<file path="src/rtl/uart_rx_fifo.sv">
// uart_rx_fifo: 8N1 serial receiver (8E1 when UART_RX_PARITY_EN is defined) feeding a FWFT byte FIFO.
// Latency: a byte is pushed in the mid-stop sample cycle; rx_valid rises on the next cycle.
// Backpressure: rx_ready low holds bytes in the FIFO; a good byte arriving while full is dropped and pulses overrun.
module uart_rx_fifo #(
    parameter int CLK_HZ     = 140000000,
    parameter int SCLK_HZ    = 115200,
    parameter int DEPTH_FIFO = 3
) (
    input  logic       clk,
    input  logic       reset,
    input  logic       uart_rxd,
    output logic [7:0] rx_data,
    output logic       rx_valid,
    input  logic       rx_ready,
    output logic       frame_error,
    output logic       overrun,
    output logic       busy
);
    localparam int DIV     = CLK_HZ / SCLK_HZ;
    localparam int HALF    = DIV / 2;
    localparam int CNT_W   = $clog2(DIV + 1);
    localparam int ENTRIES = 1 << DEPTH_FIFO;
    localparam logic [CNT_W-1:0]      CNT_ONE  = CNT_W'(1);
    localparam logic [CNT_W-1:0]      CNT_HALF = CNT_W'(HALF - 1);
    localparam logic [CNT_W-1:0]      CNT_BIT  = CNT_W'(DIV - 1);
    localparam logic [DEPTH_FIFO:0]   CNT_FULL = (DEPTH_FIFO + 1)'(ENTRIES);
    localparam logic [DEPTH_FIFO:0]   OCC_ONE  = (DEPTH_FIFO + 1)'(1);
    localparam logic [DEPTH_FIFO-1:0] PTR_ONE  = DEPTH_FIFO'(1);

`ifdef UART_RX_PARITY_EN
    typedef enum logic [2:0] {S_IDLE, S_START, S_DATA, S_PARITY, S_STOP} state_t;
`else
    typedef enum logic [1:0] {S_IDLE, S_START, S_DATA, S_STOP} state_t;
`endif

    state_t                state, state_nxt;
    logic                  rxd_s1, rxd_s2, rxd_prev;
    logic                  fall;
    logic [CNT_W-1:0]      cnt;
    logic [2:0]            bit_idx;
    logic [7:0]            shreg;
`ifdef UART_RX_PARITY_EN
    logic                  par_bit;
`endif
    logic                  half_hit, bit_hit, stop_hit, frame_ok, push_req, bad_frame;
    logic [7:0]            mem [ENTRIES];
    logic [DEPTH_FIFO-1:0] wr_ptr, rd_ptr;
    logic [DEPTH_FIFO:0]   occ;
    logic                  full, pop, push;

    // Idle-high line: synchronizer resets to 1 so reset release never looks like a start edge.
    always_ff @(posedge clk or posedge reset) begin
        if (reset) begin
            rxd_s1   <= 1'b1;
            rxd_s2   <= 1'b1;
            rxd_prev <= 1'b1;
        end else begin
            rxd_s1   <= uart_rxd;
            rxd_s2   <= rxd_s1;
            rxd_prev <= rxd_s2;
        end
    end

    assign fall     = rxd_prev && !rxd_s2;
    assign half_hit = (cnt == CNT_HALF);
    assign bit_hit  = (cnt == CNT_BIT);

    always_ff @(posedge clk or posedge reset) begin
        if (reset) state <= S_IDLE;
        else       state <= state_nxt;
    end

    always_comb begin
        state_nxt = state;
        unique case (state)
            S_IDLE:   if (fall) state_nxt = S_START;
            S_START:  if (half_hit) state_nxt = rxd_s2 ? S_IDLE : S_DATA;
`ifdef UART_RX_PARITY_EN
            S_DATA:   if (bit_hit && bit_idx == 3'd7) state_nxt = S_PARITY;
            S_PARITY: if (bit_hit) state_nxt = S_STOP;
`else
            S_DATA:   if (bit_hit && bit_idx == 3'd7) state_nxt = S_STOP;
`endif
            S_STOP:   if (bit_hit) state_nxt = S_IDLE;
            default:  state_nxt = S_IDLE;
        endcase
    end

    // Leaving STOP at mid-bit lets a start edge half a bit later be caught.
    always_comb begin
        busy     = (state != S_IDLE);
        stop_hit = (state == S_STOP) && bit_hit;
`ifdef UART_RX_PARITY_EN
        frame_ok = rxd_s2 && !(^{shreg, par_bit});
`else
        frame_ok = rxd_s2;
`endif
        push_req  = stop_hit && frame_ok;
        bad_frame = stop_hit && !frame_ok;
    end

    always_ff @(posedge clk or posedge reset) begin
        if (reset) begin
            cnt     <= '0;
            bit_idx <= '0;
            shreg   <= '0;
`ifdef UART_RX_PARITY_EN
            par_bit <= 1'b0;
`endif
        end else begin
            if (state == S_IDLE || (state == S_START && half_hit) || bit_hit) cnt <= '0;
            else cnt <= cnt + CNT_ONE;
            if (state == S_START) bit_idx <= '0;
            if (state == S_DATA && bit_hit) begin
                shreg   <= {rxd_s2, shreg[7:1]};
                bit_idx <= bit_idx + 3'd1;
            end
`ifdef UART_RX_PARITY_EN
            if (state == S_PARITY && bit_hit) par_bit <= rxd_s2;
`endif
        end
    end

    // A pop in the push cycle frees the slot, so a full FIFO still accepts.
    assign full     = (occ == CNT_FULL);
    assign rx_valid = (occ != '0);
    assign pop      = rx_valid && rx_ready;
    assign push     = push_req && (!full || pop);
    assign rx_data  = rx_valid ? mem[rd_ptr] : 8'h00;

    always_ff @(posedge clk) begin
        if (push) mem[wr_ptr] <= shreg;
    end

    always_ff @(posedge clk or posedge reset) begin
        if (reset) begin
            wr_ptr      <= '0;
            rd_ptr      <= '0;
            occ         <= '0;
            frame_error <= 1'b0;
            overrun     <= 1'b0;
        end else begin
            if (push) wr_ptr <= wr_ptr + PTR_ONE;
            if (pop)  rd_ptr <= rd_ptr + PTR_ONE;
            if (push && !pop)      occ <= occ + OCC_ONE;
            else if (pop && !push) occ <= occ - OCC_ONE;
            frame_error <= bad_frame;
            overrun     <= push_req && full && !pop;
        end
    end
endmodule
</file>
<file path="config.mk">
export PLATFORM = asap7
export DESIGN_NAME = uart_rx_fifo
export DESIGN_NICKNAME = d
export VERILOG_FILES = /design/src/rtl/uart_rx_fifo.sv
export SDC_FILE = /design/constraint.sdc
export NUM_CORES = 1
export LEC_CHECK = 0
export ABC_AREA = 1
export ABC_CLOCK_PERIOD_IN_PS = 1280
export BUFFER_PORTS_ARGS = -buffer_cell BUFx2_ASAP7_75t_R
export CORE_MARGIN = 1
export CORE_UTILIZATION = 51
export CORNER = WC
export CTS_CLUSTER_DIAMETER = 10
export DETAILED_ROUTE_END_ITERATION = 8
export PLACE_DENSITY = 0.69
export SLEW_MARGIN = 20
export SYNTH_ARGS = -nofsm -noshare
export SYNTH_HDL_FRONTEND = slang
export SYNTH_SLANG_ARGS = --single-unit
</file>
<file path="constraint.sdc">
# times in ps, capacitances in fF
create_clock -name clk -period 1280 [get_ports clk]
set_clock_uncertainty 5 [all_clocks]
set_input_delay 64 -clock clk [delete_from_list [all_inputs] [get_ports clk]]
set_output_delay 64 -clock clk [all_outputs]
set_load 5 [all_outputs]
</file>
==> Yosys cells after proc, flatten, opt, wreduce, memory -nomap -nowiden <==
Memories as Yosys holds them, arrays and structs flattened.
Cells that the tools add are included.
{ "word_totals": {"reg_bits": 39, "ram_bits": 64, "in_bits": 4, "output_inout_bits": 12, "word_cells": 70, "n_memories": 1} }
{ "memory_table": {"columns": ["memory", "depth", "width", "rd", "rd_ports_with_merged_regs", "wr", "line", "text"], "rows": [
  ["mem", 8, 8, 1, 0, 1, "46", "logic [7:0] mem [ENTRIES];"]
]} }
{ "op_classes": {"add_sub_neg": 6, "n_eq_ne": 11, "n_mux": 14, "reduce_logical": 26} }
{ "op_table": {"columns": ["cell", "n"], "rows": [
  ["logical AND 1 bit", 13],
  ["adder 11 x 1 -> 11 bit, second input constant", 1],
  ["equality test 11 x 10 -> 1 bit, second input constant", 1],
  ["equality test 11 bit, second input constant", 1],
  ["2-to-1 mux 11 bit", 1],
  ["2-to-1 mux 2 bit", 5],
  ["adder 3 x 1 -> 3 bit, second input constant", 3],
  ["2-to-1 mux 4 bit", 2],
  ["2-to-1 mux 8 bit", 1],
  ["!= test 2 bit, second input constant", 4],
  ["one-hot mux 2 bit (4 select lines)", 1],
  ["2-to-1 mux 3 bit", 2],
  ["nonzero test 2 bit", 3],
  ["adder 4 x 1 -> 4 bit, second input constant", 1],
  ["equality test 2 bit, second input constant", 2],
  ["equality test 4 bit, second input constant", 1],
  ["zero test 1 bit", 4],
  ["AND reduction 4 bit", 1],
  ["nonzero test 4 bit", 1],
  ["subtractor 4 x 1 -> 4 bit, second input constant", 1],
  ["equality test 3 bit, second input constant", 1],
  ["logical OR 1 bit", 3],
  ["equality test 2 x 1 -> 1 bit, second input constant", 1],
  ["zero test 2 bit", 1],
  ["2-to-1 mux 1 bit", 2]
]} }

==> Depth between registers and ports, before layout <==
Gate-level depths: netlist of the first run.
{ "logic_depth": {"word_depth": 8, "depth_mapped": 11, "mapped_depth_nobuf": 11} }

==> Worst setup path before layout of the first run <==
No wires, ideal clock.
{ "synth_path": {"path_type": "reg2reg", "from": "register cnt[9]", "to": "register occ[2]", "setup_ps": 36.2, "arrival_time_ps": 465.5, "required_ps": 1238.8, "setup_slack_ps": 773.3, "path_stages_with_launch": 11, "synth_period_minus_slack_ps": 506.7, "path_cell_list": "DFFASRHQNx1 AND2x4 NAND2x2 NOR2x1 NAND3x1 NOR3x1 INVx1 FAx1 NAND2x1 NAND3x1 NAND2x1"} }
{ "synth_between": {"elab_chain_cells": 7} }
{ "synth_rtl": {"columns": ["item", "line", "text"], "rows": [
  ["start: declaration", "39", "logic [CNT_W-1:0] cnt;"],
  ["start signal: assignment", "112", "else cnt <= cnt + CNT_ONE;"],
  ["equality test 11 bit (*)", "66", "assign bit_hit = (cnt == CNT_BIT);"],
  ["logical AND 1 bit (*)", "92", "stop_hit = (state == S_STOP) && bit_hit;"],
  ["logical AND 1 bit (*)", "98", "push_req = stop_hit && frame_ok;"],
  ["logical AND 1 bit (*)", "128", "assign push = push_req && (!full || pop);"],
  ["zero test 1 bit", "146", "else if (pop && !push) occ <= occ - OCC_ONE;"],
  ["logical AND 1 bit", "146", null],
  ["nonzero test 2 bit (no line)", null, null],
  ["end signal: assignment", "145", "if (push && !pop) occ <= occ + OCC_ONE;"],
  ["end signal: assignment", "146", null],
  ["end: declaration", "48", "logic [DEPTH_FIFO:0] occ;"]
]} }
Mark *: on every way between the ends. The rest lies on a longest branch, timed or not.
A chain may end at the register's enable or synchronous reset.

==> Worst setup path after layout of the first run <==
{ "layout_path": {"from": "register occ[2]", "to": "memory mem[6][7]"} }
{ "layout_between": {"elab_chain_cells": 6} }
{ "layout_rtl": {"columns": ["item", "line", "text"], "rows": [
  ["equality test 4 bit / nonzero test 4 bit (equally long branches)", "125, 126", null],
  ["zero test 1 bit / logical AND 1 bit (equally long branches)", "128, 127", null],
  ["logical OR 1 bit (*)", "128", null],
  ["logical AND 1 bit (*)", "128", null],
  ["2-to-1 mux 1 bit (*)", "132", "if (push) mem[wr_ptr] <= shreg;"],
  ["2-to-1 mux 1 bit (implied by the code) (*)", "132", null],
  ["end: declaration", "46", null]
]} }
Marked as above.

==> key figures, run 1 <==
Placed design
  – I/O Buffers: 15
  – DP Worst Slack: 539 ps
  – Hpwl dp: 1.02 mm
  – Routability cong.: 0.547
  – Placed Instances: 711

Synthesis
  – Synth unique cells: 34
  – Post-synth ARST share: 0.379
  – Mapped cell area: 80.6 um2
  – Most used DFF post-synth: DFFHQNx1
  – Sequential share of the synthesized area: 0.415
  – Cells after Synth: 608
  – Synth warn: 1
  – Seq cells post-synth: 103
  – Syn Area/Cell: 0.133 um2

Floorplan
  – Die height: 14.6 um
  – Rows: 46
  – Initial Utilization: 0.518
  – Io pins: 16
  – DIE WIDTH: 14.6 um
  – Core Region: 156 um2
  – Full die area: 212 um2

Global routing
  – Largest net degree at the start of global routing: 35
  – Vias in the first global route: 4951
  – Global-route wire length before repair: 2.44 mm
  – Total gr overflow: 0
  – GRT Total Usage: 0.0908

Worst setup path
  – WP data required: 1350 ps
  – Crit Path Max Fanout: 33
  – CP Launch Type: flip-flop
  – Critical path arrival: 841 ps
  – CP endpoint kind: flip-flop
  – Kind of critical path: flip-flop to flip-flop

STA
  – Relative slew slack: 0.309
  – RSZ-0062 raised after global routing: no
  – Fin. max-slew vios: 0
  – Final Hold Fails: 0
  – Final worst slack: 510 ps
  – Fin Setup TNS: 0 ps
  – Setup violators final: 0
  – Post-route minimum period: 770 ps
  – Transition time of the tightest slew-check pin: 221 ps
  – FMAX: 1.30 GHz
  – Period utilization: 0.602

CTS
  – Number of buffers created by CTS: 9
  – Post-cts resize count: 0
  – Skew-Pair Late Insertion Delay: 101 ps
  – TritonCTS clock tree: done
  – Max Root-Sink Buffers: 2
  – Clock transition at path regs: 46 ps
  – Setup bufs post-CTS: 0
  – Htree depth: 3
  – CTS root buf: BUFx4
  – Clk sinks: 103

Layout
  – Ant diodes: 0
  – Multi-input gate area: 41.1 um2
  – P&R area growth vs syn: 5.60%
  – Commonest non-fill, non-tap cell in the layout: AO21x1
  – Final nets: 642
  – Final Non-Filler Cells: 734
  – Layout cell share with drive strength beyond 1: 0.162
  – Commonest cells after routing, fill and taps aside: AO21x1, DFFHQNx1, NAND2x1, OR4x1
  – # fillers: 804
  – Reg area: 33.4 um2

Drt
  – M2 WL: 592 um
  – Avg Vias per Cell: 7.40
  – ANT nets after route: 0
  – Avg WL per Cell: 2.10 um
  – Detailed Route WL: 1.54 mm
  – DRT iter0 DRCs: 136
  – DR vias: 5428
  – # DRC: 0
  – Top routing layer used: M5
  – M3 WL post-DR: 797 um
  – M4 wire len: 113 um
  – Initial DRT Pass Iterations: 4

Power
  – Lkg Pwr: 880 nW
  – Worst vdd ir: 721 uV
  – Pwr dens: 2710 nW/um2

Min path
  – Hold Crit Class: input port to async pin

Job
  – Max cap viols: 0

Outcome
  – Status: finished clean
==> timing repair <==
item,CTS,global route
hold endpoints to repair,8,1
hold buffers,4,1
endpoints found under the setup margin,0,0
==> final timing paths <==
kind | slack, ps | cells past startpoint | startpoint | to
max in group asynchronous | 1046 | 5 | reset | rxd_s1$_DFF_PP1_
min reg2reg | 62 | 1 | rxd_s1$_DFF_PP1_ | frame_ok$_DFF_PP1_
min in group clk | 34 | 4 | uart_rxd | rxd_s1$_DFF_PP1_
min | 14 | 4 | reset | rd_ptr[1]$_DFFE_PP0P_
max reg2reg | 510 | 7 | occ[2]$_DFFE_PP0P_ | mem[6][7]$_DFFE_PP_
max | 510 | 7 | occ[2]$_DFFE_PP0P_ | mem[6][7]$_DFFE_PP_
==> layout make-up <==
type,instances,share of cell area
multi-input combinational,410,0.482
sequential,103,0.393
tap,92,0.0315
inverter,47,0.0257
timing repair buffer,27,0.0241
clock buffer,13,0.0205
tie,39,0.0200
clock inverter,3,0.00291
==> layer usage <==
layer | track usage | vias up
M6 | 0 | 0
M5 | 0.0292 | 0
M7 | 0 | -
M3 | 0.194 | 289
M2 | 0.202 | 3015
M1 | - | 2089
M4 | 0.0151 | 35
==> kinds of logic after synthesis <==
group | Yosys count | synth area share
other cells | 1 | 0.000542
simple gates | 229 | 0.291
xor+xnor | 10 | 0.0199
fa+ha+maj | 1 | 0.00253
flops | 103 | 0.415
buf+inv | 94 | 0.0752
compound gates | 170 | 0.196
==> state kept, by name, summed over array words and instances (netlist names), 2 cells and up <==
register,count
wr_ptr,3
shreg,8
mem,64
rd_ptr,3
cnt,11
bit_idx,3
occ,4
state,2
==> synth_stat cells, types with 2 or more instances <==
cell type,count,area [um2]
INVx1,40,1.75
AO21x1,137,12.0
AO32x1,8,0.933
OAI21x1,18,2.10
AND3x1,20,1.75
DFFHQNx1,64,18.7
DFFASRHQNx1,39,14.8
AOI21x1,4,0.467
NAND3x1,5,0.802
NAND3x2,2,0.583
OA21x2,2,0.204
BUFx4f,3,0.350
AND4x1,2,0.204
NOR2x1,36,3.15
BUFx2,36,2.62
BUFx6f,4,0.583
NAND2x2,21,3.06
AND2x2,8,0.700
NAND2x1,62,5.42
BUFx3,4,0.350
OR3x1,7,0.612
NOR2x2,4,0.583
INVx2,7,0.408
OR4x1,57,5.82
XOR2x2,9,1.44
==> worst max-delay path, stage by stage (launching register included) <==
cell and delay, ps:
DFFASRHQNx1 111, AND3x1 100, NAND3x1 55, NAND3x2 110, BUFx2 136, NOR2x2 122, AO21x1 64, NAND2x1 21
==> where the power goes <==
part	internal [mW]	switching [mW]	total (mW)
combinational	0.0427	0.0548	0.0980
clock	0.0213	0.0251	0.0464
sequential	0.0769	0.00935	0.0866
total	0.141	0.0892	0.231
==> metrics by stage <==
| step | total power [mW] | instance area, um2 | util | hold slack [ps] |
|---|---|---|---|---|
| 2_1_floorplan | 0.172 | 82.3 | - | 40.1 |
| 3_3_place_gp | 0.186 | 82.6 | 0.531 | 64.2 |
| 3_5_place_dp | 0.186 | 82.6 | 0.531 | 63.2 |
| 4_1_cts | 0.231 | 84.9 | 0.545 | 3.51 |
| 5_1_grt | 0.238 | 85.2 | 0.547 | 8.08 |
| 6_report | 0.231 | 85.2 | 0.547 | 14.0 |
Power figures use the tool's default switching activity.
==> run 2, diff against run 1 <==
--- a/config.mk
+++ b/config.mk
@@ -6,14 +6,14 @@
 export NUM_CORES = 1
 export LEC_CHECK = 0
 export ABC_AREA = 1
-export ABC_CLOCK_PERIOD_IN_PS = 1280
+export ABC_CLOCK_PERIOD_IN_PS = 707
 export BUFFER_PORTS_ARGS = -buffer_cell BUFx2_ASAP7_75t_R
 export CORE_MARGIN = 1
 export CORE_UTILIZATION = 51
 export CORNER = WC
 export CTS_CLUSTER_DIAMETER = 10
 export DETAILED_ROUTE_END_ITERATION = 8
-export PLACE_DENSITY = 0.69
+export PLACE_DENSITY = 0.72
 export SLEW_MARGIN = 20
 export SYNTH_ARGS = -nofsm -noshare
 export SYNTH_HDL_FRONTEND = slang
==> constraint.sdc (replaced) <==
# times in ps, capacitances in fF
create_clock -name clk -period 707 [get_ports clk]
set_clock_uncertainty 5 [all_clocks]
set_input_delay 35.35 -clock clk [delete_from_list [all_inputs] [get_ports clk]]
set_output_delay 35.35 -clock clk [all_outputs]
set_load 5 [all_outputs]
==> run 2 against run 1 <==
Net effect:
- via count grew 0.76%
- sequential power grew 80%
- clock-buffer cell count shrank 3
- combinational power grew 80%
- critical path type is now flip-flop to output port
- largest power group unchanged
- first-iteration DRC count grew 26%
- global-route usage shrank 0.11 points
- sequential cell count is the same
- final cell count grew 0.14%
- setup slack lost 420 ps
- routed wire length shrank 1.2%
- non-clock buffer count grew 1
- clock power grew 50%
==> key figures, run 2 (same netlist as run 1, synthesis figures left out) <==
CTS
  – Setup bufs post-CTS: 0 (unchanged)
  – Cts hold-fix bufs: 6 (was 4)
  – CTS root buf: BUFx4 (unchanged)
  – Clk sinks: 103 (unchanged)
  – Number of buffers created by CTS: 9 (unchanged)
  – Clock transition at path regs: 46 ps (about the same)
  – Skew-Pair Late Insertion Delay: 101 ps (about the same)
  – Htree depth: 3 (unchanged)
  – TritonCTS clock tree: done (unchanged)
  – Max Root-Sink Buffers: 2 (unchanged)
  – Post-cts resize count: 0 (unchanged)

Worst setup path
  – Critical path arrival: 581 ps (was 841 ps)
  – CP Launch Type: flip-flop (unchanged)
  – CP endpoint kind: output port (was flip-flop)
  – Critical path's slowest cell: INVx1 (was BUFx2)
  – Delay-heaviest family, CP: buffers and inverters (was simple AND/OR/NAND/NOR gates)
  – Worst R2R End: occ[2]$_DFFE_PP0P_ (was mem[6][7]$_DFFE_PP_)
  – Worst R2R Path Depth: 7 (unchanged)
  – WP data required: 667 ps (was 1350 ps)
  – Reg-to-Reg Start: occ[0]$_DFFE_PP0P_ (was occ[2]$_DFFE_PP0P_)
  – CP Depth: 7 (unchanged)
  – Max incr delay on CP: 108 ps (was 136 ps)
  – Kind of critical path: flip-flop to output port (was flip-flop to flip-flop)
  – Crit Path Max Fanout: 19 (was 33)
  – Setup slack, reg-to-reg: 132 ps (was 510 ps)
  – Worst-path cell chain: BUFx2 -> INVx1 -> AO21x1 -> AO21x1 -> AO32x1 -> NOR2x1 -> BUFx2 (was AND3x1 -> NAND3x1 -> NAND3x2 -> BUFx2 -> NOR2x2 -> AO21x1 -> NAND2x1)
  – Setup crit start: rd_ptr[1]$_DFFE_PP0P_ (was occ[2]$_DFFE_PP0P_)
  – Crit path buf inv count: 3 (was 1)

STA
  – Setup violators final: 0 (unchanged)
  – Fin. max-slew vios: 0 (unchanged)
  – Hold Slack: 12.7 ps (was 14.0 ps)
  – Final Hold Fails: 0 (unchanged)
  – Relative slew slack: 0.358 (was 0.309)
  – Period utilization: 0.879
  – Fin Setup TNS: 0 ps (unchanged)
  – Transition time of the tightest slew-check pin: 205 ps (was 221 ps)
  – RSZ-0062 raised after global routing: no (unchanged)
  – Post-route minimum period: 621 ps
  – FMAX: 1.61 GHz

Layout
  – Final nets: 643 (was 642)
  – Reg area: 33.4 um2 (unchanged)
  – Multi-input gate area: 41.1 um2 (unchanged)
  – Layout cell share with drive strength beyond 1: 0.163 (was 0.162)
  – Commonest cells after routing, fill and taps aside: AO21x1, DFFHQNx1, NAND2x1, OR4x1 (unchanged)
  – Ant diodes: 0 (unchanged)
  – Commonest non-fill, non-tap cell in the layout: AO21x1 (unchanged)
  – # fillers: 800 (was 804)
  – Biggest regs: mem (64), cnt (11), shreg (8) (unchanged)
  – Largest Register: mem (unchanged)
  – P&R area growth vs syn: 5.12% (was 5.60%)
  – Max reg flops: 64 (unchanged)

Drt
  – M4 wire len: 135 um (was 113 um)
  – M3 WL post-DR: 773 um (was 797 um)
  – Avg Vias per Cell: 7.44 (was 7.40)
  – Detailed Route WL: 1.52 mm (was 1.54 mm)
  – Initial DRT Pass Iterations: 4 (unchanged)
  – M2 WL: 588 um (was 592 um)
  – DR vias: 5469 (was 5428)
  – ANT nets after route: 0 (unchanged)
  – Top routing layer used: M5 (unchanged)
  – DRT iter0 DRCs: 172 (was 136)
  – # DRC: 0 (unchanged)
  – Avg WL per Cell: 2.07 um (was 2.10 um)

Min path
  – Hold Crit Class: input port to async pin (unchanged)

Power
  – Worst vdd ir: 1660 uV (was 721 uV)
  – Pwr dens: 4730 nW/um2 (was 2710 nW/um2)
  – Lkg Pwr: 875 nW (was 880 nW)
  – Sw frac: 0.403 (was 0.386)
  – Gate power share: 0.438 (was 0.424)
  – Cell Int Power: 0.239 mW (was 0.141 mW)
  – Psw: 0.161 mW (was 0.0892 mW)
  – Clk pwr share: 0.173 (was 0.201)
  – Sequential power share: 0.389 (was 0.375)

Placed design
  – I/O Buffers: 15 (unchanged)
  – Routability cong.: 0.596 (was 0.547)
  – Hpwl dp: 1.01 mm (was 1.02 mm)

Job
  – Max cap viols: 0 (unchanged)

Floorplan
  – DIE WIDTH: 14.6 um (unchanged)
  – Core Region: 156 um2 (unchanged)
  – Io pins: 16 (unchanged)
  – Full die area: 212 um2 (unchanged)
  – Die height: 14.6 um (unchanged)
  – Rows: 46 (unchanged)
  – Initial Utilization: 0.518 (unchanged)

Global routing
  – GRT Total Usage: 0.0897 (was 0.0908)
  – Vias in the first global route: 4955 (was 4951)
  – Total gr overflow: 0 (unchanged)
  – Largest net degree at the start of global routing: 50 (was 35)
  – Global-route wire length before repair: 2.42 mm (was 2.44 mm)

Outcome
  – Status: finished clean (unchanged)
[run 2: worst max-delay path by stage]
stage | slack (ps) | end
3_3_place_gp | 160 | occ[2]$_DFFE_PP0P_
2_1_floorplan | 200 | occ[2]$_DFFE_PP0P_
4_1_cts | 83 | rx_data[7]
5_1_grt | 59 | rx_data[7]
6_report | 86 | rx_data[7]
3_5_place_dp | 144 | occ[2]$_DFFE_PP0P_
[run 2: cell type report]
cell class	instances	area share
Clock buffer	10	0.0119
Clock inverter	6	0.00619
Inverter	47	0.0258
Multi-Input combinational cell	410	0.485
Sequential cell	103	0.395
Tap cell	92	0.0316
Tie cell	39	0.0201
Timing Repair Buffer	28	0.0251
[run 2: layer usage]
| metal | track usage | vias up |
|---|---|---|
| M1 | - | 2090 |
| M2 | 0.211 | 3034 |
| M3 | 0.181 | 321 |
| M4 | 0.0243 | 24 |
| M5 | 0.0205 | 0 |
| M6 | 0 | 0 |
| M7 | 0 | - |
[run 2: tightest hold or removal path: cells and delay by family]
family                 cells  cell delay, ps
buffers and inverters      4             140
[run 2: per-stage QoR]
stage                     cells   util  instance area, um2  worst slack [ps]  total power [mW]
after global routing        735  0.545                84.8              58.8             0.414
after CTS                   735  0.545                84.8              83.2             0.402
after global placement      713  0.532                82.8               160             0.334
final                       735  0.545                84.8              85.6             0.401
after detailed placement    713  0.532                82.8               144             0.335
after floorplan             646      -                82.3               200             0.311
[run 2: power groups by stage]
stage	clock network [mW]	registers, mW	logic [mW]
3_3_place_gp	0	0.160	0.174
5_1_grt	0.0744	0.157	0.183
2_1_floorplan	0	0.156	0.155
3_5_place_dp	0	0.161	0.175
4_1_cts	0.0705	0.156	0.175
6_report	0.0695	0.156	0.176
==> run 3, diff against run 2 <==
--- a/config.mk
+++ b/config.mk
@@ -14,6 +14,7 @@
 export CTS_CLUSTER_DIAMETER = 10
 export DETAILED_ROUTE_END_ITERATION = 8
 export PLACE_DENSITY = 0.72
+export REMOVE_ABC_BUFFERS = 1
 export SLEW_MARGIN = 20
 export SYNTH_ARGS = -nofsm -noshare
 export SYNTH_HDL_FRONTEND = slang
==> run 3 against run 2 <==
Net effect:
- core utilization up 0.23 points
- final cell count up 0.14%
- first-iteration DRC count rose by 0.58%
- final area grew 0.43%
- non-clock buffer count rose by 1
- clock power rose by 15%
- critical path depth down 1
- maximum frequency rose by 9.4%
- global-route usage increased by 0.17 points
- sequential share of layout area is 0.17 points lower
==> key figures, run 3 (same netlist as run 1, synthesis figures left out) <==
Power
  – Worst vdd ir: 1370 uV (was 1660 uV)
  – Pwr dens: 4840 nW/um2 (was 4730 nW/um2)
  – Lkg Pwr: 881 nW (was 875 nW)

Placed design
  – I/O Buffers: 15 (unchanged)
  – Hpwl dp: 1.00 mm (was 1.01 mm)
  – Routability cong.: 0.550 (was 0.596)

Layout
  – Final nets: 644 (was 643)
  – Commonest non-fill, non-tap cell in the layout: AO21x1 (unchanged)
  – Commonest cells after routing, fill and taps aside: AO21x1, DFFHQNx1, NAND2x1, OR4x1 (unchanged)
  – Max reg flops: 64 (unchanged)
  – Largest Register: mem (unchanged)
  – P&R area growth vs syn: 5.57% (was 5.12%)
  – Layout cell share with drive strength beyond 1: 0.165 (was 0.163)
  – Ant diodes: 0 (unchanged)
  – Post-layout util: 0.547 (was 0.545)
  – Biggest regs: mem (64), cnt (11), shreg (8) (unchanged)

Floorplan
  – Initial Utilization: 0.518 (unchanged)
  – DIE WIDTH: 14.6 um (unchanged)
  – Full die area: 212 um2 (unchanged)
  – Rows: 46 (unchanged)
  – Io pins: 16 (unchanged)
  – Die height: 14.6 um (unchanged)
  – Core Region: 156 um2 (unchanged)

Drt
  – DRT iter0 DRCs: 173 (was 172)
  – Detailed Route WL: 1.55 mm (was 1.52 mm)
  – Avg WL per Cell: 2.10 um (was 2.07 um)
  – DR vias: 5500 (was 5469)
  – # DRC: 0 (unchanged)
  – Initial DRT Pass Iterations: 3 (was 4)
  – Avg Vias per Cell: 7.47 (was 7.44)
  – ANT nets after route: 0 (unchanged)

Min path
  – Hold Crit Class: input port to flip-flop (was input port to async pin)

Outcome
  – Status: finished clean (unchanged)

CTS
  – CTS root buf: BUFx4 (unchanged)
  – Clk sinks: 103 (unchanged)
  – Setup bufs post-CTS: 0 (unchanged)
  – Skew-Pair Late Insertion Delay: 97 ps (was 101 ps)
  – Number of buffers created by CTS: 9 (unchanged)
  – TritonCTS clock tree: done (unchanged)
  – Clock transition at path regs: 40 ps (was 46 ps)
  – Max Root-Sink Buffers: 2 (unchanged)
  – Htree depth: 3 (unchanged)

STA
  – Fin. max-slew vios: 0 (unchanged)
  – Relative slew slack: 0.218 (was 0.358)
  – Fin Setup TNS: 0 ps (unchanged)
  – Transition time of the tightest slew-check pin: 250 ps (was 205 ps)
  – Setup violators final: 0 (unchanged)
  – Post-route minimum period: 568 ps (was 621 ps)
  – Final Hold Fails: 0 (unchanged)
  – FMAX: 1.76 GHz (was 1.61 GHz)
  – RSZ-0062 raised after global routing: no (unchanged)
  – Period utilization: 0.803 (was 0.879)

Worst setup path
  – CP endpoint kind: flip-flop (was output port)
  – CP Launch Type: flip-flop (unchanged)
  – Max incr delay on CP: 113 ps (was 108 ps)
  – Kind of critical path: flip-flop to flip-flop (was flip-flop to output port)
  – Crit Path Max Fanout: 55 (was 19)
  – Worst-path cell chain: AND3x1 -> NAND3x1 -> NAND3x2 -> BUFx3 -> OR4x1 -> NAND2x2 (was BUFx2 -> INVx1 -> AO21x1 -> AO21x1 -> AO32x1 -> NOR2x1 -> BUFx2)
  – Crit path buf inv count: 1 (was 3)
  – Delay-heaviest family, CP: simple AND/OR/NAND/NOR gates (was buffers and inverters)
  – WP data required: 778 ps (was 667 ps)
  – Critical path's slowest cell: DFFASRHQNx1 (was INVx1)
  – Critical path arrival: 638 ps (was 581 ps)

Global routing
  – GRT Total Usage: 0.0914 (was 0.0897)
  – Most Crowded Layer GR: M2 (unchanged)
  – M3 usage: 0.185 (was 0.181)
  – Global-route wire length before repair: 2.52 mm (was 2.42 mm)
  – Largest net degree at the start of global routing: 56 (was 50)
  – Total gr overflow: 0 (unchanged)
  – GR Util M2: 0.219 (was 0.211)
  – Vias in the first global route: 5084 (was 4955)
  – GR Util M4: 0.0116 (was 0.0243)

Job
  – Max cap viols: 0 (unchanged)
## run 3: cell count changes in the layout (fill, tap and decap cells not counted)
cell	delta
BUFx10	+1
INVx3	-2
BUFx3	-1
BUFx8	+3
INVx4	-2
INVx5	-1
BUFx6f	-1
BUFx2	+4
## run 3: worst reg2reg max path, stage delays in order (launching register included)
cell         delay (ps)
DFFASRHQNx1         113
AND3x1               78
NAND3x1              69
NAND3x2              42
BUFx3                86
OR4x1               136
NAND2x2              20
## run 3: where the power goes
part           internal (mW)  total (mW)  switching [mW]
registers              0.139       0.156          0.0166
clock network         0.0366      0.0798          0.0432
logic                 0.0761       0.176          0.0992
total                  0.252       0.412           0.159
## run 3: area by class of cell
type	count	area, um2
timing repair buffer	29	2.13
inverter	47	2.19
multi-input combinational	410	41.1
clock inverter	1	0.102
tap	92	2.68
fill	823	70.5
tie	39	1.71
clock buffer	15	1.79
sequential	103	33.4
## run 3: worst paths after layout
| kind | start | to | slack [ps] | cells past startpoint |
|---|---|---|---|---|
| worst min-delay path | rx_ready | overrun$_DFF_PP0_ | 14 | 4 |
| max in group asynchronous | reset | rxd_s1$_DFF_PP1_ | 499 | 5 |
| worst min register to register | rxd_s1$_DFF_PP1_ | frame_ok$_DFF_PP1_ | 64 | 1 |
| worst max-delay path | occ[2]$_DFFE_PP0P_ | mem[5][6]$_DFFE_PP_ | 139 | 6 |
| min in group asynchronous | reset | rd_ptr[1]$_DFFE_PP0P_ | 22 | 4 |
| worst max register to register | occ[2]$_DFFE_PP0P_ | mem[5][6]$_DFFE_PP_ | 139 | 6 |
## run 3: routing by layer
| metal | part of all wire | vias up | routed length (um) |
|---|---|---|---|
| M1 | - | 2092 | - |
| M2 | 0.39 | 3091 | 607 |
| M3 | 0.51 | 291 | 787 |
| M4 | 0.074 | 26 | 114 |
| M5 | 0.025 | 0 | 39 |
| M6 | 0 | 0 | 0 |
| M7 | 0 | - | 0 |
## run 3: what timing repair did
| action | CTS | global route |
|---|---|---|
| hold endpoints to repair | 27 | 1 |
| gates resized for setup | 0 | 0 |
| hold buffers | 5 | 1 |
## run 3: metrics by stage
stage / cells / hold WS, ps / power, mW / setup slack (ps) / cell area [um2]
6_report: 736 / 13.9 / 0.412 / 139 / 85.1
3_5_place_dp: 714 / 37.4 / 0.336 / 141 / 82.8
3_3_place_gp: 714 / 37.2 / 0.334 / 160 / 82.8
4_1_cts: 735 / 0.822 / 0.413 / 141 / 85.1
5_1_grt: 736 / 10.9 / 0.426 / 116 / 85.1
2_1_floorplan: 599 / 11.5 / 0.303 / 86.3 / 78.4
